--- src/rtl/keypad_scanner.sv ---
// rtl/keypad_scanner.sv - 4x4 matrix keypad scanner with press/release debounce and valid/ready key output
module keypad_scanner #(
  parameter int SETTLE_CYCLES    = 4,
  parameter int DEBOUNCE_SAMPLES = 3
) (
  input  logic       my_clk,
  input  logic       my_reset,
  input  logic [3:0] row_n,
  output logic [3:0] col_n,
  output logic [3:0] key_code,
  output logic       key_valid,
  input  logic       key_ready,
  output logic       key_held,
  output logic       overflow
);

  localparam int            DW         = (SETTLE_CYCLES > 1) ? $clog2(SETTLE_CYCLES) : 1;
  localparam logic [DW-1:0] DWELL_LAST = DW'(SETTLE_CYCLES - 1);
  localparam logic [3:0]    DB_TARGET  = 4'(DEBOUNCE_SAMPLES);

  typedef enum logic [1:0] {ST_SCAN, ST_PRESS_DB, ST_HELD} state_t;

  state_t        r_state;
  logic [3:0]    r_sync1;
  logic [3:0]    r_sync2;
  logic [DW-1:0] r_dwell;
  logic [1:0]    r_col;
  logic [1:0]    r_row;
  logic [3:0]    r_cnt;
  logic [3:0]    r_code;
  logic          r_valid;
  logic          r_held;
  logic          r_ovf;

  state_t     w_state_nxt;
  logic [1:0] w_col_nxt;
  logic [1:0] w_row_nxt;
  logic [3:0] w_cnt_nxt;
  logic       w_held_nxt;
  logic       w_emit;
  logic       w_sample;
  logic       w_rows_idle;
  logic       w_row_hit;
  logic [1:0] w_low_row;
  logic [3:0] w_cnt_inc;
  logic [3:0] w_emit_code;

  assign w_sample    = (r_dwell == DWELL_LAST);
  assign w_rows_idle = (r_sync2 == 4'hF);
  assign w_row_hit   = ~r_sync2[r_row];
  assign w_cnt_inc   = (r_cnt == 4'hF) ? r_cnt : r_cnt + 4'd1;
  assign w_emit_code = {w_row_nxt, r_col};

  // Lowest active row wins when several keys share the driven column.
  always_comb begin
    w_low_row = 2'd3;
    if (!r_sync2[0])      w_low_row = 2'd0;
    else if (!r_sync2[1]) w_low_row = 2'd1;
    else if (!r_sync2[2]) w_low_row = 2'd2;
  end

  always_comb begin
    w_state_nxt = r_state;
    w_col_nxt   = r_col;
    w_row_nxt   = r_row;
    w_cnt_nxt   = r_cnt;
    w_held_nxt  = r_held;
    w_emit      = 1'b0;
    if (w_sample) begin
      case (r_state)
        ST_SCAN: begin
          if (!w_rows_idle) begin
            w_row_nxt = w_low_row;
            if (DB_TARGET <= 4'd1) begin
              w_emit      = 1'b1;
              w_held_nxt  = 1'b1;
              w_cnt_nxt   = 4'd0;
              w_state_nxt = ST_HELD;
            end else begin
              w_cnt_nxt   = 4'd1;
              w_state_nxt = ST_PRESS_DB;
            end
          end else begin
            w_col_nxt = r_col + 2'd1;
          end
        end
        ST_PRESS_DB: begin
          if (w_row_hit) begin
            if (w_cnt_inc >= DB_TARGET) begin
              w_emit      = 1'b1;
              w_held_nxt  = 1'b1;
              w_cnt_nxt   = 4'd0;
              w_state_nxt = ST_HELD;
            end else begin
              w_cnt_nxt = w_cnt_inc;
            end
          end else begin
            w_cnt_nxt   = 4'd0;
            w_col_nxt   = r_col + 2'd1;
            w_state_nxt = ST_SCAN;
          end
        end
        ST_HELD: begin
          // Any non-idle sample restarts the release count: bounce or still pressed.
          if (w_rows_idle) begin
            if (w_cnt_inc >= DB_TARGET) begin
              w_held_nxt  = 1'b0;
              w_cnt_nxt   = 4'd0;
              w_col_nxt   = r_col + 2'd1;
              w_state_nxt = ST_SCAN;
            end else begin
              w_cnt_nxt = w_cnt_inc;
            end
          end else begin
            w_cnt_nxt = 4'd0;
          end
        end
        default: begin
          w_cnt_nxt   = 4'd0;
          w_state_nxt = ST_SCAN;
        end
      endcase
    end
  end

  always_ff @(posedge my_clk or posedge my_reset) begin
    if (my_reset) begin
      r_state <= ST_SCAN;
      r_sync1 <= 4'hF;
      r_sync2 <= 4'hF;
      r_dwell <= '0;
      r_col   <= 2'd0;
      r_row   <= 2'd0;
      r_cnt   <= 4'd0;
      r_held  <= 1'b0;
    end else begin
      r_state <= w_state_nxt;
      r_sync1 <= row_n;
      r_sync2 <= r_sync1;
      r_dwell <= w_sample ? '0 : r_dwell + DW'(1);
      r_col   <= w_col_nxt;
      r_row   <= w_row_nxt;
      r_cnt   <= w_cnt_nxt;
      r_held  <= w_held_nxt;
    end
  end

  // Occupied output with no accept on the emitting edge drops the new key.
  always_ff @(posedge my_clk or posedge my_reset) begin
    if (my_reset) begin
      r_code  <= 4'd0;
      r_valid <= 1'b0;
      r_ovf   <= 1'b0;
    end else if (w_emit) begin
      if (!r_valid || key_ready) begin
        r_code  <= w_emit_code;
        r_valid <= 1'b1;
      end else begin
        r_ovf <= 1'b1;
      end
    end else if (r_valid && key_ready) begin
      r_valid <= 1'b0;
    end
  end

  assign col_n     = ~(4'b0001 << r_col);
  assign key_code  = r_code;
  assign key_valid = r_valid;
  assign key_held  = r_held;
  assign overflow  = r_ovf;

endmodule

--- config.mk ---
export PLATFORM = asap7
export DESIGN_NAME = keypad_scanner
export DESIGN_NICKNAME = d
export VERILOG_FILES = /design/src/rtl/keypad_scanner.sv
export SDC_FILE = /design/constraint.sdc
export NUM_CORES = 1
export LEC_CHECK = 0
export BUFFER_PORTS_ARGS = -buffer_cell BUFx2_ASAP7_75t_R
export CAP_MARGIN = 0
export CORE_ASPECT_RATIO = 1.2
export CORE_MARGIN = 1
export CORE_UTILIZATION = 40
export CORNER = TC
export DETAILED_ROUTE_END_ITERATION = 8
export RECOVER_POWER = 50
export SLEW_MARGIN = 20
export SYNTH_ARGS = -nofsm -noshare
export SYNTH_HDL_FRONTEND = slang
export SYNTH_SLANG_ARGS = --single-unit
--- constraint.sdc ---
# times in ps, capacitances in fF
create_clock -name my_clk -period 245 [get_ports my_clk]
set_input_delay 24.5 -clock my_clk [delete_from_list [all_inputs] [get_ports my_clk]]
set_output_delay 24.5 -clock my_clk [all_outputs]
set_load 2 [all_outputs]
==> results of run 1 <==
-- synthesized netlist by cell type, types with 2 or more instances --
| master | number |
|---|---|
| NOR2x1 | 4 |
| AND4x1 | 2 |
| AO21x1 | 11 |
| DFFASRHQNx1 | 25 |
| OA211x2 | 3 |
| OR3x1 | 4 |
| OA21x2 | 8 |
| XOR2x2 | 2 |
| OR4x1 | 2 |
| BUFx6f | 2 |
| NAND2x1 | 9 |
| OR2x2 | 5 |
| INVx1 | 19 |
| AND3x1 | 5 |
| AND2x2 | 2 |
-- repair_timing --
action | CTS | global route
endpoints found under the setup margin | 2 | 9
setup buffers | 3 | 0
hold endpoints to repair | 6 | 0
hold buffers | 13 | 0
pin swaps | 5 | 0
resized for setup | 0 | 2
-- report_power, final --
group          switching (mW)  internal, mW
Combinational          0.0904         0.110
Sequential             0.0226         0.144
Clock                  0.0363        0.0298
Total                   0.149         0.283
-- metal layers --
layer  routed length, um  share of wire [%]  vias up  global-route usage [%]
M6                     0                  0        0                       0
M7                     0                  0        -                       0
M2                    97                 34      651                   10.05
M1                     -                  -      479                       -
M5                     5                1.7        0                   1.724
M4                    17                5.9        9                   1.613
M3                   167                 58       38                   11.96
-- registers in the layout, summed over array words and instances (netlist names) --
signal and flops:
key_code 4, key_held 1, key_valid 1, overflow 1
r_cnt 2, r_col 2, r_dwell 2, r_row 2
r_state 2, r_sync1 4, r_sync2 4
-- metrics by stage --
step	area, um^2	setup WS (ps)	power (mW)	instances	TNS (ps)
floorplan	18.21	6.219	0.3117	137	0
finish	23.37	-1.795	0.4324	235	-1.795
global route	23.37	-6.648	0.4491	235	-21.56
CTS	23.33	-1.742	0.4328	235	-1.742
detailed placement	21.64	3.264	0.3563	215	0
global placement	21.64	6.455	0.3534	215	0
-- final cells by class --
type,instances,area [um^2],share of cell area (%)
Sequential cell,25,9.477,40.55
Timing Repair Buffer,45,3.601,15.41
Tie cell,25,1.094,4.679
Multi-Input combinational cell,64,6.371,27.26
Clock buffer,4,0.4228,1.809
Tap cell,52,1.516,6.488
Inverter,20,0.8894,3.805
-- how the worst min path moves through the flow --
stage / endpoint
CTS: r_row[0]
floorplan: r_sync1[0]
global route: r_row[0]
detailed placement: r_sync1[0]
global placement: r_sync1[2]
finish: r_row[0]
-- kinds of logic after synthesis --
| kind of cell | synth area share [%] |
|---|---|
| AOI/OAI and AO/OA | 16.31 |
| other | 0.2549 |
| xor gates and xnor gates | 2.804 |
| buffers and inverters | 7.392 |
| DFF | 55.23 |
| and+or+nand+nor | 18.01 |
==> results.json, run 1 <==
{
  "wl_per_cell_um": 1.226,
  "ys_seq_elements": 25,
  "syn_area_per_cell_um2": 0.1519,
  "rrSetupSlack_ps": -2,
  "numPortBuffers": 17,
  "seq_area_frac_synth_pct": 55.23,
  "gr-usage-all-layers_pct": 5.274,
  "utilization_pct": 56.05,
  "p_leak_nw": 16.75,
  "peakVddDrop_mv": 3.144,
  "cts_tree": "built",
  "post-route-period-util_pct": 100.7,
  "htree_levels": 1,
  "clock_sinks": 25,
  "layout-drive-gt1-share_pct": 40.44,
  "slew_violations": 0,
  "hold_viol": 1,
  "layout_commonest_cell": "BUFx2",
  "grt_pass1_vias": 1191,
  "fmax_mhz": 4052,
  "grt_overflow": 0,
  "crit_buf_inv": 0,
  "yosysTopAreaCell": "DFFASRHQNx1",
  "grt_pass1_wl_um": 487,
  "rows": 26,
  "dieWidth_um": 7.979,
  "synth.distinct_cells": 25,
  "cts_max_path_buffers": 2,
  "wl_um": 288,
  "violations": "negative hold slack, negative setup slack",
  "synth.cell_area_um2": 17.16,
  "startpoint_type": "register",
  "core-area_um2": 41.70,
  "timing.rr.end": "r_col[1]",
  "slew_headroom_pct": 53.34,
  "critPathMaxFanout": 4,
  "drv_cap": 0,
  "num_vias": 1177,
  "first_pass_iters": 2,
  "fin_crit_ps": 246.8,
  "mostFrequentLayoutCells": "BUFx2 (34), DFFASRHQNx1 (25), TIEHIx1 (25)",
  "synth_top_flop_cell": "DFFASRHQNx1",
  "final_antenna_net_count": 0,
  "place.gp.congestion": 0.4904,
  "finalClockSkew_ps": 5.507,
  "worst_ep_required_time_ps": 280,
  "synthCells": 113,
  "async_flop_share_pct": 100.0,
  "rsz0062_at_grt": "yes",
  "fin_ws_ps": -1.795,
  "via_per_inst": 5.009,
  "netlist_top_cells_area": "DFFASRHQNx1 (55%), AO21x1 (5.6%), INVx1 (4.8%), OA21x2 (4.8%), NAND2x1 (4.6%)",
  "r2r-start": "r_sync2[0]",
  "io_pins": 18,
  "crit_type": "reg2reg",
  "cp_cell_sequence": "AND2x4 -> AO21x1 -> AO22x2 -> OR4x1 -> XOR2x2",
  "ys_warn_count": 1,
  "crit_end": "r_col[1]",
  "status": "complete, but fails checks",
  "powerDensity_nw_per_um2": 18500,
  "die_height_um": 9.175,
  "fill_cells": 243,
  "initial_utilization_pct": 41.15,
  "path_depth": 5,
  "dp_hpwl_um": 225.5,
  "clk_pin_slew_ps": 44,
  "die_area_um2": 73.21,
  "critPathTopFamily": "flip-flops",
  "tightest_slew_ps": 149.3,
  "diodes": 0,
  "worst_setup_path_end_kind": "register",
  "final_nets": 191,
  "synth.top_cell.area_share_pct": 55.23,
  "drt_iter0_drc": 43,
  "hp-class": "in2async",
  "fin_hold_ws_ps": -0.1127,
  "cp_data_arrival_time_ps": 282,
  "cp_slowest_cell": "DFFASRHQNx1",
  "clock-root-buffer": "BUFx2",
  "finalSetupViolations": 1,
  "drc": 0,
  "numCtsBuffers": 3,
  "syn2layout_area_growth_pct": 36.19,
  "max_stage_delay_ps": 76,
  "grt_max_degree": 16,
  "clk_latency_ps": 51,
  "worst_r2r_path_depth": 5,
  "crit_start": "r_sync2[0]"
}
Power figures use the tool's default switching activity.
==> inputs of run 2 (changes only) <==
==> constraint.sdc (replaced) <==
# times in ps, capacitances in fF
create_clock -name my_clk -period 230 [get_ports my_clk]
set_input_delay 23 -clock my_clk [delete_from_list [all_inputs] [get_ports my_clk]]
set_output_delay 23 -clock my_clk [all_outputs]
set_load 2 [all_outputs]
==> run 2 against run 1 <==
  * The run ends with negative setup slack unresolved
  * Sequential power up 5%
  * Combinational power up 8%
  * First-iteration DRC count down 77%
  * Global-route usage hardly changed
  * Non-clock buffer count is 6 higher
==> results.json, run 2 (synthesized netlist as in run 1, its figures left out) <==
{
  "grt_pass1_wl_um": 486,
  "final_nets": 197,
  "grt_overflow": 0,
  "cp_slowest_cell": "DFFASRHQNx1",
  "grt_max_degree": 15,
  "wl_per_cell_um": 1.187,
  "dieWidth_um": 7.979,
  "final_area_um2": 23.87,
  "clk_latency_ps": 51,
  "hold_viol": 0,
  "power_mw": 0.4623,
  "dp_hpwl_um": 220.7,
  "fill_cells": 228,
  "cp_cell_sequence": "AND2x4 -> AO21x1 -> AO22x2 -> BUFx6f -> AO21x1 -> OA211x2",
  "hp-class": "in2async",
  "gr-usage-all-layers_pct": 5.233,
  "fmax_mhz": 4137,
  "place.gp.congestion": 0.4804,
  "violations": "negative setup slack",
  "cp_data_arrival_time_ps": 288,
  "layout-drive-gt1-share_pct": 42.86,
  "path_depth": 6,
  "worst_setup_path_end_kind": "register",
  "io_pins": 18,
  "cts_tree": "built",
  "worst_r2r_path_depth": 6,
  "critPathTopFamily": "compound AO/OA/AOI/OAI gates",
  "post-route-period-util_pct": 105.1,
  "wl_um": 286,
  "startpoint_type": "register",
  "max_stage_delay_ps": 78,
  "critPathMaxFanout": 7,
  "grt_pass1_vias": 1167,
  "drc": 0,
  "die_height_um": 9.175,
  "cpMostUsedCell": "AO21x1",
  "numCtsBuffers": 3,
  "multi_input_comb_area_um2": 6.430,
  "crit_buf_inv": 1,
  "numPortBuffers": 17,
  "fin_ws_ps": -11.70,
  "rsz0062_at_grt": "yes",
  "powerDensity_nw_per_um2": 19370,
  "via_per_inst": 5.008,
  "slew_headroom_pct": 66.12,
  "htree_levels": 1,
  "cts_max_path_buffers": 2,
  "crit_type": "reg2reg",
  "drv_cap": 0,
  "diodes": 0,
  "fin_crit_ps": 241.7,
  "regArea_um2": 9.477,
  "rows": 26,
  "final_antenna_net_count": 0,
  "core-area_um2": 41.70,
  "first_pass_iters": 2,
  "finalSetupViolations": 8,
  "p_leak_nw": 17.56,
  "place_area_um2": 22.05,
  "finalClockSkew_ps": 6.065,
  "mostFrequentLayoutCells": "BUFx2 (36), DFFASRHQNx1 (25), TIEHIx1 (25)",
  "peakVddDrop_mv": 3.767,
  "slew_violations": 0,
  "num_vias": 1207,
  "clk_pin_slew_ps": 44,
  "die_area_um2": 73.21,
  "layout_commonest_cell": "BUFx2",
  "clock-root-buffer": "BUFx2",
  "worst_ep_required_time_ps": 277,
  "status": "complete, but fails checks",
  "tightest_slew_ps": 108.4,
  "clock_sinks": 25,
  "initial_utilization_pct": 41.15,
  "drt_iter0_drc": 10,
  "syn2layout_area_growth_pct": 39.08
}
==> run 2: layer usage <==
| layer | share of wire (%) | global-route usage (%) | vias to the layer above | wire [um] |
|---|---|---|---|---|
| M3 | 56 | 12.00 | 47 | 160 |
| M7 | 0 | 0 | - | 0 |
| M2 | 33 | 9.322 | 661 | 93 |
| M1 | - | - | 491 | - |
| M4 | 8.4 | 2.151 | 8 | 24 |
| M6 | 0 | 0 | 0 | 0 |
| M5 | 2.1 | 1.667 | 0 | 6 |
==> run 2: per-stage QoR <==
| stage | cells | setup slack (ps) | utilization, % | setup TNS, ps | hold slack (ps) |
|---|---|---|---|---|---|
| 6_report | 241 | -11.70 | 57.24 | -49.58 | 2.744 |
| 5_1_grt | 241 | -15.11 | 57.24 | -92.14 | 2.977 |
| 4_1_cts | 239 | -13.25 | 56.75 | -47.06 | 3.570 |
| 3_5_place_dp | 219 | -8.739 | 52.87 | -21.14 | 28.55 |
| 3_3_place_gp | 219 | -4.395 | 52.87 | -11.54 | 28.42 |
| 2_1_floorplan | 137 | -8.299 | - | -13.45 | 12.62 |
==> run 2: timing repair <==
item / 4_1_cts / 5_1_grt
setup endpoints to repair: 8 / 12
hold endpoints to repair: 7 / 0
resized for setup: 0 / 2
cloned: 0 / 0
hold buffers: 14 / 0
setup buffers: 2 / 2
pin swaps: 1 / 5
==> run 2: cell type report <==
class / count / area share [%]
Tie cell: 25 / 4.582
Sequential cell: 25 / 39.71
Clock buffer: 4 / 1.772
Timing Repair Buffer: 51 / 16.92
Multi-Input combinational cell: 64 / 26.94
Tap cell: 52 / 6.353
Inverter: 20 / 3.726
==> run 2: final timing paths <==
| path | from | to | slack, ps |
|---|---|---|---|
| worst min-delay path | my_reset | r_row[0] | 3 |
| max in group asynchronous | my_reset | key_code[3] | 143 |
| worst max-delay path | r_sync2[0] | r_state[1] | -12 |
| min in group my_clk | key_ready | key_valid | 9 |
| worst min register to register | r_sync1[3] | r_sync2[3] | 40 |
| worst max register to register | r_sync2[0] | r_state[1] | -12 |
==> run 2: power by group <==
group          switching [mW]  internal [mW]  total (mW)
Sequential             0.0224          0.153       0.175
Clock                  0.0390         0.0318      0.0708
Combinational          0.0995          0.117       0.216
==> run 2: worst register-to-register path, stage delays in order, from the launching register on <==
cell,delay [ps]
DFFASRHQNx1,78
AND2x4,28
AO21x1,21
AO22x2,31
BUFx6f,22
AO21x1,23
OA211x2,34
